File: config.mk
export PLATFORM = asap7
export DESIGN_NAME = noc_switch_alloc_flat
export DESIGN_NICKNAME = d
export VERILOG_FILES = /design/src/rtl/noc_switch_alloc_if.sv /design/src/rtl/noc_switch_alloc.sv /design/src/flat_wrapper.sv
export SDC_FILE = /design/constraint.sdc
export NUM_CORES = 1
export LEC_CHECK = 0
export BUFFER_PORTS_ARGS = -buffer_cell BUFx2_ASAP7_75t_R
export CORE_ASPECT_RATIO = 1.25
export CORE_UTILIZATION = 40
export CORNER = WC
export CTS_CLUSTER_SIZE = 14
export DETAILED_ROUTE_END_ITERATION = 8
export GPL_TIMING_DRIVEN = 0
export PLACE_DENSITY = 0.55
export SKIP_CTS_REPAIR_TIMING = 1
export SYNTH_ARGS = -nofsm -noshare
export SYNTH_HDL_FRONTEND = slang
export SYNTH_SLANG_ARGS = --single-unit
File: constraint.sdc
# times in ps, capacitances in fF
create_clock -name clk -period 1170 [get_ports clk]
set_clock_uncertainty 10 [all_clocks]
set_input_delay 117 -clock clk [delete_from_list [all_inputs] [get_ports clk]]
set_output_delay 117 -clock clk [all_outputs]
set_load 5 [all_outputs]
File: src/rtl/noc_switch_alloc_if.sv
// Allocator-side bundle: input FIFO status and route in,
// FIFO read enables and crossbar selects out.
interface noc_switch_alloc_if #(
  parameter int NPORTS = 5
);
  logic [NPORTS-1:0]        in_valid;
  logic [NPORTS*NPORTS-1:0] in_sel;
  logic [NPORTS-1:0]        in_tail;
  logic [NPORTS-1:0]        in_drop;
  logic [NPORTS-1:0]        out_ok;
  logic                     nolocal_rd;
  logic [NPORTS-1:0]        in_rd;
  logic [NPORTS*NPORTS-1:0] out_gnt;
  logic [NPORTS-1:0]        out_fwd;
  logic [NPORTS-1:0]        out_locked;
  logic                     err_sel;

  modport master (
    output in_valid, in_sel, in_tail,
    output in_drop, out_ok, nolocal_rd,
    input  in_rd, out_gnt, out_fwd,
    input  out_locked, err_sel
  );

  modport slave (
    input  in_valid, in_sel, in_tail,
    input  in_drop, out_ok, nolocal_rd,
    output in_rd, out_gnt, out_fwd,
    output out_locked, err_sel
  );
endinterface

File: src/rtl/noc_switch_alloc.sv
// Per-switch wormhole allocator: one lock and one
// round-robin pointer per output, zero-latency grants.
module noc_switch_alloc #(
  parameter int NPORTS     = 5,
  parameter int LOCAL_PORT = 0
) (
  input logic               clk,
  input logic               rst,
  noc_switch_alloc_if.slave bus
);
  localparam int N  = NPORTS;
  localparam int PW = $clog2(NPORTS);

  typedef enum logic {IDLE, LOCKED} ost_t;
  typedef logic [PW-1:0] idx_t;

  ost_t st_q  [N];
  ost_t st_d  [N];
  idx_t own_q [N];
  idx_t own_d [N];
  idx_t ptr_q [N];
  idx_t ptr_d [N];
  logic err_q;
  logic err_d;

  logic [N-1:0]   sel_ok;
  logic [N-1:0]   kill;
  logic [N-1:0]   req;
  logic [N-1:0]   elig [N];
  logic [N-1:0]   gnt  [N];
  idx_t           win  [N];
  logic [N-1:0]   win_v;
  logic [N-1:0]   fwd;
  logic [N-1:0]   tail_w;
  logic [N-1:0]   rd;
  logic [N-1:0]   locked;
  logic [N*N-1:0] gnt_flat;

  function automatic logic onehot(
    input logic [N-1:0] s
  );
    return (s != '0) &&
           ((s & (s - N'(1))) == '0);
  endfunction

  // kill: the flit leaves the FIFO without
  // crossing the switch (drop or local flush)
  always_comb begin
    for (int i = 0; i < N; i++) begin
      sel_ok[i] = onehot(bus.in_sel[i*N +: N]);
      kill[i] = bus.in_valid[i] &
        (bus.in_drop[i] |
         ((i == LOCAL_PORT) & ~bus.nolocal_rd));
      req[i] = bus.in_valid[i] & sel_ok[i] &
        ~bus.in_drop[i] &
        ((i != LOCAL_PORT) | bus.nolocal_rd);
    end
  end

  always_comb begin
    for (int j = 0; j < N; j++) begin
      for (int i = 0; i < N; i++) begin
        elig[j][i] = req[i] & bus.in_sel[i*N + j];
      end
    end
  end

  always_comb begin
    int idx;
    idx = 0;
    for (int j = 0; j < N; j++) begin
      win_v[j] = 1'b0;
      win[j]   = '0;
      if (st_q[j] == LOCKED) begin
        win_v[j] = elig[j][own_q[j]];
        win[j]   = own_q[j];
      end else begin
        for (int k = 0; k < N; k++) begin
          idx = int'(ptr_q[j]) + k;
          if (idx >= N) idx = idx - N;
          if (!win_v[j] &&
              elig[j][idx_t'(idx)]) begin
            win_v[j] = 1'b1;
            win[j]   = idx_t'(idx);
          end
        end
      end
      fwd[j]    = win_v[j] & bus.out_ok[j];
      tail_w[j] = bus.in_tail[win[j]];
      gnt[j]    = fwd[j] ? (N'(1) << win[j])
                         : '0;
    end
  end

  always_comb begin
    rd       = kill;
    gnt_flat = '0;
    locked   = '0;
    for (int j = 0; j < N; j++) begin
      rd = rd | gnt[j];
      gnt_flat[j*N +: N] = gnt[j];
      locked[j] = (st_q[j] == LOCKED);
    end
  end

  assign bus.in_rd      = rd;
  assign bus.out_gnt    = gnt_flat;
  assign bus.out_fwd    = fwd;
  assign bus.out_locked = locked;
  assign bus.err_sel    = err_q;

  // a dropped tail on the owner frees the
  // output without moving the pointer
  always_comb begin
    for (int j = 0; j < N; j++) begin
      st_d[j]  = st_q[j];
      own_d[j] = own_q[j];
      ptr_d[j] = ptr_q[j];
      if (fwd[j]) begin
        if (tail_w[j]) begin
          st_d[j]  = IDLE;
          ptr_d[j] = (win[j] == idx_t'(N-1))
                   ? '0 : win[j] + idx_t'(1);
        end else begin
          st_d[j]  = LOCKED;
          own_d[j] = win[j];
        end
      end else if (st_q[j] == LOCKED &&
                   kill[own_q[j]] &&
                   bus.in_tail[own_q[j]]) begin
        st_d[j] = IDLE;
      end
    end
    err_d = err_q | (|(bus.in_valid & ~sel_ok));
  end

  always_ff @(posedge clk) begin
    if (rst) begin
      for (int j = 0; j < N; j++) begin
        st_q[j]  <= IDLE;
        own_q[j] <= '0;
        ptr_q[j] <= '0;
      end
      err_q <= 1'b0;
    end else begin
      for (int j = 0; j < N; j++) begin
        st_q[j]  <= st_d[j];
        own_q[j] <= own_d[j];
        ptr_q[j] <= ptr_d[j];
      end
      err_q <= err_d;
    end
  end
endmodule

File: src/flat_wrapper.sv
// flat-port wrapper written by rule: the top's interface ports become plain ports
module noc_switch_alloc_flat 
#(
  parameter int NPORTS     = 5,
  parameter int LOCAL_PORT = 0
)
  (clk, rst, bus_in_valid, bus_in_sel, bus_in_tail, bus_in_drop, bus_out_ok, bus_nolocal_rd, bus_in_rd, bus_out_gnt, bus_out_fwd, bus_out_locked, bus_err_sel);
  noc_switch_alloc_if #(.NPORTS(NPORTS)) bus_i ();
  input logic clk;
  input logic rst;
  input wire logic [$bits(bus_i.in_valid)-1:0] bus_in_valid;
  input wire logic [$bits(bus_i.in_sel)-1:0] bus_in_sel;
  input wire logic [$bits(bus_i.in_tail)-1:0] bus_in_tail;
  input wire logic [$bits(bus_i.in_drop)-1:0] bus_in_drop;
  input wire logic [$bits(bus_i.out_ok)-1:0] bus_out_ok;
  input wire logic [$bits(bus_i.nolocal_rd)-1:0] bus_nolocal_rd;
  output wire logic [$bits(bus_i.in_rd)-1:0] bus_in_rd;
  output wire logic [$bits(bus_i.out_gnt)-1:0] bus_out_gnt;
  output wire logic [$bits(bus_i.out_fwd)-1:0] bus_out_fwd;
  output wire logic [$bits(bus_i.out_locked)-1:0] bus_out_locked;
  output wire logic [$bits(bus_i.err_sel)-1:0] bus_err_sel;
  assign bus_i.in_valid = bus_in_valid;
  assign bus_i.in_sel = bus_in_sel;
  assign bus_i.in_tail = bus_in_tail;
  assign bus_i.in_drop = bus_in_drop;
  assign bus_i.out_ok = bus_out_ok;
  assign bus_i.nolocal_rd = bus_nolocal_rd;
  assign bus_in_rd = bus_i.in_rd;
  assign bus_out_gnt = bus_i.out_gnt;
  assign bus_out_fwd = bus_i.out_fwd;
  assign bus_out_locked = bus_i.out_locked;
  assign bus_err_sel = bus_i.err_sel;
  noc_switch_alloc #(.NPORTS(NPORTS), .LOCAL_PORT(LOCAL_PORT)) u_core (.clk(clk), .rst(rst), .bus(bus_i));
endmodule
Word level (Yosys, flattened, before mapping). Memory sizes are Yosys's and may differ from the RTL's. Index checks and enable logic that the tools add are counted.

Shifts and indexed selects: 5. Reductions and logical operators: 66. Order comparisons: 60. Add/subtract/negate cells: 55. Bitwise logic cells: 81. Equality and inequality tests: 5. Muxes and demuxes: 283.

Operator list (number): two-way mux 3 bit (115); less-than comparator 3 x 4 -> 1 bit (second input constant) (35); binary-select mux 1 bit (select 3 bit) (45); two-way mux 1 bit (118); greater-or-equal comparator 4 x 3 -> 1 bit (second input constant) (20); subtractor 3 bit (second input constant) (25); bitwise AND 1 bit (46); adder 3 x 2 -> 4 bit (second input constant) (10); logical AND 1 bit (35); bitwise AND 5 bit (6); logical NOT 5 bit (5); two-way mux 5 bit (5); OR 5 bit (5); nonzero test 5 bit (5); << shifter 1 x 3 -> 5 bit (first input constant) (5); subtractor 5 x 1 -> 5 bit (second input constant) (5); adder 3 x 1 -> 4 bit (second input constant) (5); adder 3 x 3 -> 4 bit (second input constant) (5); logical NOT 1 bit (20); OR 1 bit (17); adder 3 x 1 -> 3 bit (second input constant) (5); equality test 3 bit (second input constant) (5); greater-or-equal comparator 3 bit (second input constant) (5); NOT 1 bit (6); other kinds (2) (2).

RAM bits: 35. Flip-flop bits (word level): 1. Bits of input ports: 48. Word-level logic and storage cells: 559. Memories: 3. Output and inout port bits: 41.

Memory list: u_core.own_q (words 5, bits a word 3, rd ports 5, clocked after Yosys merged registers in 0, write ports 5, RTL line noc_switch_alloc.sv:19) `idx_t own_q [N];`; u_core.ptr_q (words 5, bits a word 3, rd ports 5, clocked after Yosys merged registers in 0, write ports 5, RTL line noc_switch_alloc.sv:21) `idx_t ptr_q [N];`; u_core.st_q (words 5, bits a word 1, rd ports 5, clocked after Yosys merged registers in 0, write ports 5, RTL line noc_switch_alloc.sv:17) `ost_t st_q [N];`.

Depth between registers and ports, before layout. Gate-level depths: netlist of run 1.

Word-level depth: 35. Depth in mapped cells: 19. Depth with buffers taken out: 14.

Least setup slack after synthesis of run 1. Ideal clock, no wire load.

Kind: input to output. Start point: in bus_in_sel[12]. End point: out bus_in_rd[2]. Buffers on the path: 3. Slack: 178.5 ps. Arrival: 864.5 ps. Stages on the path: 15. Data required time: 1043.0 ps. Cells stage by stage: BUFx4f -> INVx2 -> OR2x2 -> AO31x2 -> BUFx3 -> AOI211x1 -> OR3x1 -> BUFx3 -> OR5x1 -> OA211x2 -> AOI221x1 -> NOR2x1 -> AND3x1 -> OR4x1 -> OR3x1.

Elaborated cells between the ends (all ways): 212. Those cells by class: add/sub (1); shift (5); mux (145); bitwise (18); reduce/logical (43).

RTL lines: from (decl) (RTL line flat_wrapper.sv:12) `input wire logic [$bits(bus_i.in_sel)-1:0] bus_in_sel;`; subtractor 5 x 1 -> 5 bit (RTL line noc_switch_alloc.sv:43) `((s & (s - N'(1))) == '0);`; bitwise AND 5 bit (RTL line noc_switch_alloc.sv:43); logical NOT 5 bit (RTL line noc_switch_alloc.sv:43); logical AND 1 bit (*) (RTL line noc_switch_alloc.sv:42) `return (s != '0) &&`; bitwise AND 1 bit (*) (2 in a row) (RTL line noc_switch_alloc.sv:54) `req[i] = bus.in_valid[i] & sel_ok[i] &`; bitwise AND 1 bit (*) (RTL line noc_switch_alloc.sv:63) `elig[j][i] = req[i] & bus.in_sel[i*N + j];`; binary-select mux 1 bit (select 3 bit) (RTL line noc_switch_alloc.sv:82) `elig[j][idx_t'(idx)]) begin`; two-way mux 1 bit (not written as such) (RTL line noc_switch_alloc.sv:82); [... 14 more ...]; logical NOT 1 bit (RTL line noc_switch_alloc.sv:81) `if (!win_v[j] &&`; logical AND 1 bit (RTL line noc_switch_alloc.sv:81); two-way mux 3 bit or two-way mux 1 bit (tied branches) (RTL line noc_switch_alloc.sv:81); two-way mux 3 bit or two-way mux 1 bit (tied branches) (RTL line noc_switch_alloc.sv:74) `if (st_q[j] == LOCKED) begin`; << shifter 1 x 3 -> 5 bit or bitwise AND 1 bit (tied branches) (RTL line noc_switch_alloc.sv:90, noc_switch_alloc.sv:88); two-way mux 5 bit (*) (RTL line noc_switch_alloc.sv:90) `gnt[j] = fwd[j] ? (N'(1) << win[j])`; net bus_out_gnt[7] (RTL line flat_wrapper.sv:18) `output wire logic [$bits(bus_i.out_gnt)-1:0] bus_out_gnt;`; OR 5 bit (*) (4 in a row) (RTL line noc_switch_alloc.sv:100) `rd = rd | gnt[j];`; to (decl) (RTL line flat_wrapper.sv:17) `output wire logic [$bits(bus_i.in_rd)-1:0] bus_in_rd;`.

The timed path passes the listed nets; every way through them passes the cells marked *. The select of a mux whose other input is x is not followed.

==> summary.md, run 1 <==
| Metric | Value |
|---|---|
| Share of power burned in registers | under 10% |
| Cells after Synth | between 1,000 and 1,500 |
| Initial Utilization | a little over 40% |
| Cell Pwr Density | ~5600 nW/um2 |
| GRT overflow | 0 |
| Max-Cap Viols | 0 |
| RSZ-0062 raised after global routing | no |
| Worst Path Arrival | between 900 and 1000 ps |
| ANT nets after route | 0 |
| Flops & latches, synth | 36 |
| P_sw | between 0.4 and 0.5 mW |
| Ys async rst share | 0% |
| Fin. max-slew vios | 0 |
| Slew @ Worst Pin | between 150 and 200 ps |
| CTS Root Cell | BUFx4 |
| Number of placed I/O pins | between 80 and 90 |
| Setup WS post-layout | 46.1 ps |
| Total wire length | between 4 and 5 mm |
| Sw Share | between 50% and 60% |
| Most frequent cell after synthesis | NAND2x1 |
| Rel. slew slack | between 50% and 60% |
| Port buffer count | between 80 and 90 |
| Synth unique cells | between 40 and 50 |
| Vias | ~12,000 |
| Remaining DRCs | 0 |
| Routed len/inst | ~2.9 um |
| Status | completed |
| Core box area | approximately 310 um2 |
| Die W | between 15 and 20 um |
| Top post-synthesis cells by count | NAND2x1 (110), INVx1 (88), AND2x2 (84) |
| Ranking of synthesized cells by area | DFFHQNx1 (8.3%), NAND2x1 (7.6%), AND2x2 (5.8%), AO21x1 (5.6%), OA211x2 (5.5%) |
| Syn_nets | 1,219 |
| Clock Sink Count | 36 |
| M4 Wirelength | 368 um |
| CP most frequent cell | OR3x1 |
| Post-Place Setup Slack | ~65 ps |
| Die footprint | a little under 400 um2 |
| DRT Pass-1 Iters | 4 |
| Share of layout cells above drive strength 1 | a little under two fifths |
| Gate power share | about nine tenths |
| Detail Placement HPWL | ~3.3 mm |
| # H-tree levels | 2 |
| Setup TNS Final | 0 ps |
| GP Congestion | approximately 0.6 |
| Clk slew on worst S/H paths | approximately 38 ps |
| Top Metal Used | M5 |
| Crit path largest cell delay | 117 ps |
| Die Ht | 21.9 um |
| Longest Clk Path Bufs | 2 |
| M3 routed WL | between 2 and 2.5 mm |
| Worst skew pair latency | between 80 and 90 ps |
| Num rows | 73 |
| Iter 0 DRT Violations | about 290 |
| Worst Hold Class | in -> reg |
| Synth top area share | under 10% |
| Pin count of the biggest net entering global routing | 11 |
| Area grow syn2layout | 8.58% |
| Area leader, netlist | DFFHQNx1 |
| Yosys warns | 4 |
| FMAX | approximately 0.89 GHz |
| Crit Path Max Fanout | 10 |
| TritonCTS clock tree | done |
| Layout fillers | roughly 1,800 |
| Setup CP Type | reg -> out |
| First-pass GRT wire length | 5.84 mm |
| Critical Path Sink Type | primary output |
| Final hold slack | around 74 ps |
| Final min period | 1124 ps |
| Final nets | ~1,300 |
| Worst path cell trace | INVx2, OA21x2, OR2x2, NOR3x1, OR3x1, BUFx3, OR5x1, OA211x2, AOI221x1, NOR2x1, AND3x1, OR4x1, OR3x1, BUFx2 |
| Synthesized area | between 100 and 150 um2 |
| Slowest cell on crit path | DFFHQNx1 |
| Avg Inst Size Synth | 0.109 um2 |
| Hold Vio Cnt, Final | 0 |
| Inserted Clock Buffers | 5 |
| Period utilisation layout | between 90 and 100% |
| Vias in the first global route | 10,252 |
| Ant diodes | 0 |
| Predominant post-synthesis flop cell | DFFHQNx1 |
| Max VDD drop | about 2.3 mV |
| CP startpoint kind | flop |
| LEAKAGE | around 1900 nW |
| CP Data Required Time | about 1000 ps |
| Vias per cell | 8.57 |
| Final setup fails | 0 |
| Power Internal | between 0.3 and 0.4 mW |
| Sequential share of the synthesized area | slightly above 8% |
| Clock network fraction of design power | approximately 2.5% |
| WL M2 | 1.50 mm |
| Gr usage total | between 10% and 20% |
## flip-flops by register name, summed over array words and instances, names as in the netlist
register and flops:
u_core.bus.err_sel 1, u_core.ptr_q 15, u_core.own_q 15, u_core.st_q 5
## metal layers
| metal | global-route usage [%] | up-vias |
|---|---|---|
| M7 | 0 | - |
| M3 | 25.8 | 782 |
| M6 | 0 | 0 |
| M4 | 2.42 | 56 |
| M1 | - | 4574 |
| M2 | 27.0 | 6622 |
| M5 | 1.57 | 0 |
## final timing paths
check	start	end	slack [ps]	cells past startpoint
min reg2reg	u_core.st_q[0][4]$_SDFFE_PP0P_	u_core.st_q[0][4]$_SDFFE_PP0P_	108	2
max	u_core.ptr_q[0][5]$_SDFFE_PP0P_	bus_in_rd[2]	46	14
min	rst	u_core.own_q[0][1]$_SDFFE_PP0P_	74	3
max reg2reg	u_core.ptr_q[0][11]$_SDFFE_PP0P_	u_core.own_q[0][11]$_SDFFE_PP0P_	240	15
## power groups by stage
stage               sequential (mW)  clock (mW)  combinational [mW]
global placement             0.0585           0               0.689
CTS                          0.0571      0.0201               0.690
finish                       0.0572      0.0197               0.696
floorplan                    0.0566           0               0.594
detailed placement           0.0583           0               0.689
global route                 0.0579      0.0211               0.721
## cell usage in the layout (no fill, tap or decap), types with 8 or more instances in the layout
| cell type | synthesis | routed |
|---|---|---|
| AND4x1 | 26 | 26 |
| AOI21x1 | 28 | 28 |
| AO22x1 | 8 | 8 |
| AO31x2 | 12 | 12 |
| AND3x1 | 77 | 77 |
| NOR2x1 | 64 | 64 |
| INVx1 | 88 | 87 |
| NAND2x1 | 110 | 110 |
| AO221x1 | 21 | 21 |
| NOR3x1 | 10 | 10 |
| OA22x2 | 10 | 10 |
| OA31x2 | 13 | 13 |
| OR3x1 | 63 | 63 |
| AND5x1 | 17 | 17 |
| AOI22x1 | 12 | 12 |
| OAI21x1 | 23 | 23 |
| AOI221x1 | 13 | 13 |
| DFFHQNx1 | 36 | 36 |
| OA211x2 | 60 | 60 |
| OR5x1 | 17 | 17 |
| AOI211x1 | 11 | 11 |
| AO32x1 | 24 | 24 |
| OAI22x1 | 8 | 8 |
| OR4x1 | 37 | 37 |
| AO21x1 | 82 | 82 |
| AO211x2 | 11 | 11 |
| OA21x2 | 46 | 46 |
| OR2x2 | 24 | 24 |
| BUFx3 | 10 | 10 |
| XNOR2x2 | 19 | 19 |
| BUFx2 | 60 | 141 |
| AND2x2 | 84 | 84 |
## through the flow
stage	power [mW]	instance area [um2]	utilization (%)	std cells
after global placement	0.747	137	43.9	1398
after detailed placement	0.747	137	43.9	1398
after global routing	0.800	138	44.2	1405
after CTS	0.768	138	44.1	1405
final	0.772	138	44.2	1405
after floorplan	0.651	127	-	1171
## critical path, delay by kind of cell (launching register included)
| kind | cells | cell delay, ps |
|---|---|---|
| AND/OR/NAND/NOR | 8 | 448 |
| AO/OA/AOI/OAI | 3 | 195 |
| buffers and inverters | 3 | 144 |
| flip-flops | 1 | 117 |
## final cells by class
class / instances / area, um2 / share of cell area [%]
multi-input combinational: 963 / 106 / 76.8
sequential: 36 / 10.5 / 7.60
buffer: 78 / 6.39 / 4.62
timing repair buffer: 81 / 5.90 / 4.27
tap: 146 / 4.26 / 3.08
inverter: 94 / 4.23 / 3.06
clock buffer: 7 / 0.744 / 0.538
## logic make-up (layout without fill, tap and decap cells)
group	Yosys count	count (layout)	synth area share [%]
AOI/OAI and AO/OA	391	391	39.5
xor gates and xnor gates	28	28	3.59
adders and majority gates	2	2	0.206
buffers and inverters	172	260	8.33
DFF	36	36	8.25
and+or+nand+nor	542	542	40.1
No activity file was read; power rests on OpenSTA's default activity.
==> run 2, diff against run 1 <==
Settings changed: ABC_AREA from default to 1.
==> summary.md, run 2 <==
| Metric | Value |
|---|---|
| Status | completed |
| Routed len/inst | 2.27 um (-21%) |
| Reg2Reg Setup Slack | 249 ps (+9 ps) |
| CP Data Required Time | 1043 ps (about the same) |
| Share of layout cells above drive strength 1 | 20.8% (-17 points) |
| Layout fillers | 2,006 (+13%) |
| Vias | 11,490 (-4.5%) |
| Most frequent cells in the layout | INVx1 (242), NOR2x1 (213), NAND2x1 (169) |
| Worst Hold Class | in -> reg |
| Most frequent cell after synthesis | INVx1 |
| Longest Clk Path Bufs | 2 (unchanged) |
| M4 Wirelength | 280 um (-24%) |
| Final nets | 1,531 (+17%) |
| R2R Path Start | u_core.ptr_q[0][8]$_SDFFE_PP0P_ |
| Synth unique cells | 37 (-23%) |
| Synthesized area | 135 um2 (+6.4%) |
| Cell Pwr Density | 4920 nW/um2 (-12%) |
| Detail Placement HPWL | 3.19 mm (-2.9%) |
| DRT Pass-1 Iters | 4 (unchanged) |
| Slew @ Worst Pin | 241 ps (+82.9 ps) |
| Setup CP Type | reg -> out |
| Fin. max-slew vios | 0 (unchanged) |
| Gr usage total | 10.7% (-1.1 points) |
| # H-tree levels | 2 (unchanged) |
| Inserted Clock Buffers | 5 (unchanged) |
| Die footprint | 416 um2 (+5.7%) |
| Slowest cell on crit path | DFFHQNx1 |
| Setup TNS Final | 0 ps (unchanged) |
| Pin count of the biggest net entering global routing | 12 (+1) |
| Number of placed I/O pins | 89 (unchanged) |
| Period utilisation layout | 96.0% (about the same) |
| Worst Path Arrival | 997 ps (about the same) |
| CTS Root Cell | BUFx4 |
| Worst skew pair latency | 86 ps (about the same) |
| Vias per cell | 7.03 (-18%) |
| Worst setup path startpoint | u_core.ptr_q[0][5]$_SDFFE_PP0P_ |
| Die Ht | 22.6 um (+2.8%) |
| CP startpoint kind | flop |
| GRT overflow | 0 (unchanged) |
| Area leader, netlist | NOR2x1 |
| Hold Vio Cnt, Final | 0 (unchanged) |
| Flops & latches, synth | 36 (unchanged) |
| Ant diodes | 0 (unchanged) |
| Hold Path Cell Cnt | 2 (-1) |
| CP most frequent cell | NOR2x1 |
| Max VDD drop | 2.84 mV (+26%) |
| LEAKAGE | 1840 nW (-0.91%) |
| Cells after Synth | 1,388 (+19%) |
| RSZ-0062 raised after global routing | no |
| ANT nets after route | 0 (unchanged) |
| Avg Inst Size Synth | 0.0975 um2 (-10%) |
| R2r endpoint | u_core.ptr_q[0][7]$_SDFFE_PP0P_ |
| Total wire length | 3.70 mm (-7.7%) |
| Core box area | 332 um2 (+6.2%) |
| Die W | 18.5 um (+2.8%) |
| M3 routed WL | 1.98 mm (-5.0%) |
| Final setup fails | 0 (unchanged) |
| Worst path top cell family by delay | simple AND/OR/NAND/NOR gates |
| Hold Path End | u_core.own_q[0][8]$_SDFFE_PP0P_ |
| First-pass GRT wire length | 5.68 mm (-2.8%) |
| Final hold slack | 67.5 ps (-6.74 ps) |
| Sequential share of the synthesized area | 7.76% (-0.49 points) |
| Syn_nets | 1,436 (+18%) |
| Crit path largest cell delay | 110 ps (-6 ps) |
| Rel. slew slack | 24.8% (-26 points) |
| Worst R2R Path Depth | 20 (+5) |
| Ys async rst share | 0% (unchanged) |
| Hold path start | rst |
| Crit Path Max Fanout | 8 (-2) |
| FMAX | 0.890 GHz (about the same) |
| Port buffer count | 80 (-1.2%) |
| GP Congestion | 0.582 (-3.0%) |
| CP bufs+invs | 6 (+3) |
| Iter 0 DRT Violations | 142 (-52%) |
| Remaining DRCs | 0 (unchanged) |
| Critical Path Sink Type | primary output |
| Top Registers | u_core.own_q (15), u_core.ptr_q (15), u_core.st_q (5) |
| Area grow syn2layout | 8.62% (about the same) |
| Clk slew on worst S/H paths | 37 ps (about the same) |
| Top post-synthesis cells by count | INVx1 (243), NOR2x1 (213), NAND2x1 (169) |
| Clock Sink Count | 36 (unchanged) |
| Yosys warns | 4 (unchanged) |
| Max-Cap Viols | 0 (unchanged) |
| Commonest non-fill, non-tap cell in the layout | INVx1 |
| PnR Total Power | 0.723 mW (-6.4%) |
| Num rows | 75 (+2.7%) |
| Ranking of synthesized cells by area | NOR2x1 (14%), OAI21x1 (12%), AOI21x1 (11%), NAND2x1 (11%), INVx1 (7.9%) |
| WL M2 | 1.38 mm (-7.8%) |
| Predominant post-synthesis flop cell | DFFHQNx1 |
| Worst path cell trace | INVx2, NOR2x1, INVx1, AND2x2, INVx2, AND2x2, INVx1, OAI21x1, AOI21x1, NOR2x1, NOR2x1, NAND2x1, INVx1, NOR2x1, OAI21x1, OAI21x1, NAND2x1, NOR2x1, OR2x2, OR4x1, BUFx2 |
| Final min period | 1124 ps (-0.251 ps) |
| Vias in the first global route | 10,606 (+3.5%) |
| Initial Utilization | 40.7% (+0.052 points) |
| TritonCTS clock tree | done |
| Synth top area share | 13.8% (+5.5 points) |
-- run 2: changes by cell type in the layout (fill, tap and decap cells not counted), sizes merged, moves of 28 or more --
cell	before	now
AND3	77	45
NAND3	7	50
AOI21	28	132
INV	94	265
NAND2	110	174
OA211	60	5
BUF	166	138
NOR2	64	226
OR3	64	23
OR4	37	3
OAI21	23	140
-- run 2: cell type report --
cell class	count	area (um2)	share of cell area (%)
tap	150	4.37	2.98
sequential	36	10.5	7.14
inverter	264	11.9	8.11
buffer	43	3.46	2.35
timing repair buffer	88	6.42	4.36
multi-input combinational	1045	109	74.5
clock inverter	1	0.0729	0.0496
clock buffer	7	0.787	0.536
-- run 2: layer usage --
layer | vias up | share of wire, % | GRT usage [%]
M7 | - | 0 | 0
M6 | 0 | 0 | 0
M5 | 0 | 1.5 | 1.42
M4 | 42 | 7.6 | 2.21
M3 | 501 | 54 | 24.2
M2 | 6294 | 37 | 23.5
M1 | 4653 | - | -
-- run 2: worst reg2reg max path: stages, from the launching register on --
cell and delay [ps]:
DFFHQNx1 100, INVx1 58, NOR2x1 49, INVx1 36, AND2x4 45, NOR2x1 36
INVx1 44, NAND2x1 20, AO21x1 38, AOI21x1 32, NAND3x1 37, NOR2x1 32
NAND2x1 23, OAI21x1 22, OAI21x1 55, NAND2x1 83, NOR3x1 45, INVx1 35
AOI21x1 43, AND2x2 46, NOR2x1 16
-- run 2: where the power goes --
group / internal, mW / switching, mW / leakage, nW / total [mW]
clock network: 0.00977 / 0.0109 / 14.5 / 0.0206
registers: 0.0451 / 0.00721 / 94.4 / 0.0524
logic: 0.223 / 0.425 / 1730 / 0.650
-- run 2: per-stage QoR --
step	cell area [um2]	setup slack, ps	utilization (%)	cells
detailed placement	146	46.5	43.8	1618
CTS	146	40.1	44.0	1626
global route	147	2.04	44.2	1634
floorplan	135	190	-	1388
finish	147	46.3	44.2	1634
global placement	146	50.1	43.8	1618
-- run 2: how the worst max path moves through the flow --
stage	depth (start not counted)	slack [ps]	end
global placement	23	50	bus_in_rd[2]
detailed placement	23	46	bus_in_rd[2]
floorplan	20	190	bus_in_rd[0]
CTS	21	40	bus_in_rd[2]
global route	22	2	bus_in_rd[2]
finish	21	46	bus_in_rd[0]
-- run 2: cell families after synthesis --
logic type,after synthesis,share of synthesized area (%)
compound gates,420,34.5
xor+xnor,6,0.711
buf+inv,307,11.4
flops,36,7.76
simple gates,619,45.6
==> run 3, diff against run 2 <==
Settings changed: CTS_CLUSTER_SIZE 14 to 40, PLACE_DENSITY 0.55 to default.
==> summary.md, run 3 (same netlist as run 2, synthesis figures left out) <==
| Metric | Value |
|---|---|
| Status | completed |
| Fin. max-slew vios | 0 (unchanged) |
| CP startpoint kind | flop |
| Share of layout cells above drive strength 1 | 20.3% (-0.48 points) |
| Gate power share | 90.0% (about the same) |
| Share of power burned in registers | 7.3% (about the same) |
| LEAKAGE | 1830 nW (-0.89%) |
| Slowest cell on crit path | DFFHQNx1 |
| P_sw | 0.441 mW (-0.59%) |
| Area grow syn2layout | 8.10% |
| Most frequent cells in the layout | INVx1 (242), NOR2x1 (213), NAND2x1 (169) |
| Ant diodes | 0 (unchanged) |
| Worst Hold Class | in -> reg |
| Layout fillers | 1,892 (-5.7%) |
| Gr usage total | 10.4% (-0.33 points) |
| Die W | 18.5 um (unchanged) |
| Slew @ Worst Pin | 256 ps (+15.2 ps) |
| WL M2 | 1.30 mm (-5.8%) |
| Crit Path Max Fanout | 8 (unchanged) |
| Max-Cap Viols | 0 (unchanged) |
| Hold Vio Cnt, Final | 0 (unchanged) |
| Multi-input gate area | 109 um2 (unchanged) |
| FMAX | 0.886 GHz (-0.44%) |
| Initial Utilization | 40.7% (unchanged) |
| Sw Share | 61.4% (+0.075 points) |
| Num rows | 75 (unchanged) |
| Remaining DRCs | 0 (unchanged) |
| Worst path top cell family by delay | simple AND/OR/NAND/NOR gates |
| Clock Sink Count | 36 (unchanged) |
| Iter 0 DRT Violations | 162 (+14%) |
| Final setup fails | 0 (unchanged) |
| Inserted Clock Buffers | 5 (unchanged) |
| Vias in the first global route | 10,681 (+0.71%) |
| Critical Path Sink Type | primary output |
| Worst skew pair latency | 86 ps (about the same) |
| Core box area | 332 um2 (unchanged) |
| Longest Clk Path Bufs | 2 (unchanged) |
| CP most frequent cell | NOR2x1 |
| Die footprint | 416 um2 (unchanged) |
| Number of placed I/O pins | 89 (unchanged) |
| Routed len/inst | 2.23 um (-1.7%) |
| Total wire length | 3.62 mm (-2.3%) |
| CP bufs+invs | 6 (unchanged) |
| Pin count of the biggest net entering global routing | 11 (-1) |
| Crit path largest cell delay | 111 ps (about the same) |
| Max VDD drop | 2.35 mV (-17%) |
| M3 routed WL | 1.98 mm (-0.10%) |
| Final min period | 1129 ps (+5.02 ps) |
| Vias per cell | 7.14 (+1.6%) |
| Cell Count, Final, Fillers Out | 1,625 (-0.55%) |
| DRT Pass-1 Iters | 4 (unchanged) |
| Rel. slew slack | 20.1% (-4.7 points) |
| CP Data Required Time | 1043 ps (about the same) |
| Final nets | 1,523 (-0.52%) |
| Worst path cell trace | INVx2, NOR2x1, INVx1, AND2x2, INVx2, AND2x2, INVx1, OAI21x1, AOI21x1, NOR2x1, NOR2x1, NAND2x1, INVx1, NOR2x1, OAI21x1, OAI21x1, NAND2x1, NOR2x1, OR2x2, OR4x1, BUFx2 |
| GP Congestion | 0.599 (+2.9%) |
| Clk slew on worst S/H paths | 40 ps (+3 ps) |
| Vias | 11,610 (+1.0%) |
| Die Ht | 22.6 um (unchanged) |
| Clock network fraction of design power | 2.7% (-0.2 points) |
| RSZ-0062 raised after global routing | no |
| Setup TNS Final | 0 ps (unchanged) |
| CTS Root Cell | BUFx4 |
| Detail Placement HPWL | 3.09 mm (-3.0%) |
| First-pass GRT wire length | 5.54 mm (-2.4%) |
| Setup CP Type | reg -> out |
| Cell Pwr Density | 4910 nW/um2 (-0.24%) |
| GRT overflow | 0 (unchanged) |
| Register Area | 10.5 um2 (unchanged) |
| # H-tree levels | 2 (unchanged) |
| Period utilisation layout | 96.5% (+0.43 points) |
| Commonest non-fill, non-tap cell in the layout | INVx1 |
| Port buffer count | 80 (unchanged) |
| ANT nets after route | 0 (unchanged) |
| Top Registers | u_core.own_q (15), u_core.ptr_q (15), u_core.st_q (5) |
| Worst Path Arrival | 1002 ps (+5 ps) |
| Inst Count DP | 1,618 (unchanged) |
| TritonCTS clock tree | done |
| Power Internal | 0.275 mW (-0.91%) |
| M4 Wirelength | 262 um (-6.4%) |
## run 3: per-stage QoR
stage	worst slack, ps	area, um2	hold WS, ps	total power [mW]	utilization (%)
finish	41.3	146	74.2	0.718	44.0
detailed placement	55.2	146	97.3	0.699	43.8
global placement	58.0	146	97.6	0.697	43.8
global route	1.20	146	72.3	0.752	44.0
floorplan	190	135	94.3	0.614	-
CTS	29.6	146	69.1	0.719	44.0
## run 3: area by class of cell
type	instances	share of cell area, %
inverters	264	8.15
clock buffers	7	0.508
flip-flops and latches	36	7.17
multi-input cells	1045	74.8
repair buffers	80	3.99
plain buffers	43	2.36
well taps	150	2.99
## run 3: path summary, 6_finish.rpt
check | start | to | slack (ps) | depth (start not counted)
worst max register to register | u_core.ptr_q[0][5]$_SDFFE_PP0P_ | u_core.ptr_q[0][3]$_SDFFE_PP0P_ | 250 | 22
worst min-delay path | rst | u_core.own_q[0][8]$_SDFFE_PP0P_ | 74 | 2
worst max-delay path | u_core.ptr_q[0][5]$_SDFFE_PP0P_ | bus_in_rd[0] | 41 | 21
worst min register to register | u_core.own_q[0][11]$_SDFFE_PP0P_ | u_core.own_q[0][11]$_SDFFE_PP0P_ | 99 | 2
## run 3: worst register-to-register path, delay by kind of cell (launching register included)
kind                   cells  stage delay, ps
AOI/OAI and AO/OA          5             167
and+or+nand+nor           11             421
buffers and inverters      6             194
DFF                        1             111
## run 3: per-layer routing
metal / part of all wire, % / vias to the layer above / track usage, %
M5: 1.9 / 0 / 1.67
M4: 7.2 / 68 / 1.33
M6: 0 / 0 / 0
M1: - / 4636 / -
M3: 55 / 564 / 24.1
M7: 0 / - / 0
M2: 36 / 6342 / 22.5
## run 3: power by group through the flow
| stage | clock network [mW] | registers [mW] | logic (mW) |
|---|---|---|---|
| final | 0.0194 | 0.0523 | 0.646 |
| after global routing | 0.0205 | 0.0530 | 0.679 |
| after CTS | 0.0196 | 0.0523 | 0.647 |
| after detailed placement | 0 | 0.0537 | 0.645 |
| after global placement | 0 | 0.0536 | 0.643 |
| after floorplan | 0 | 0.0529 | 0.561 |
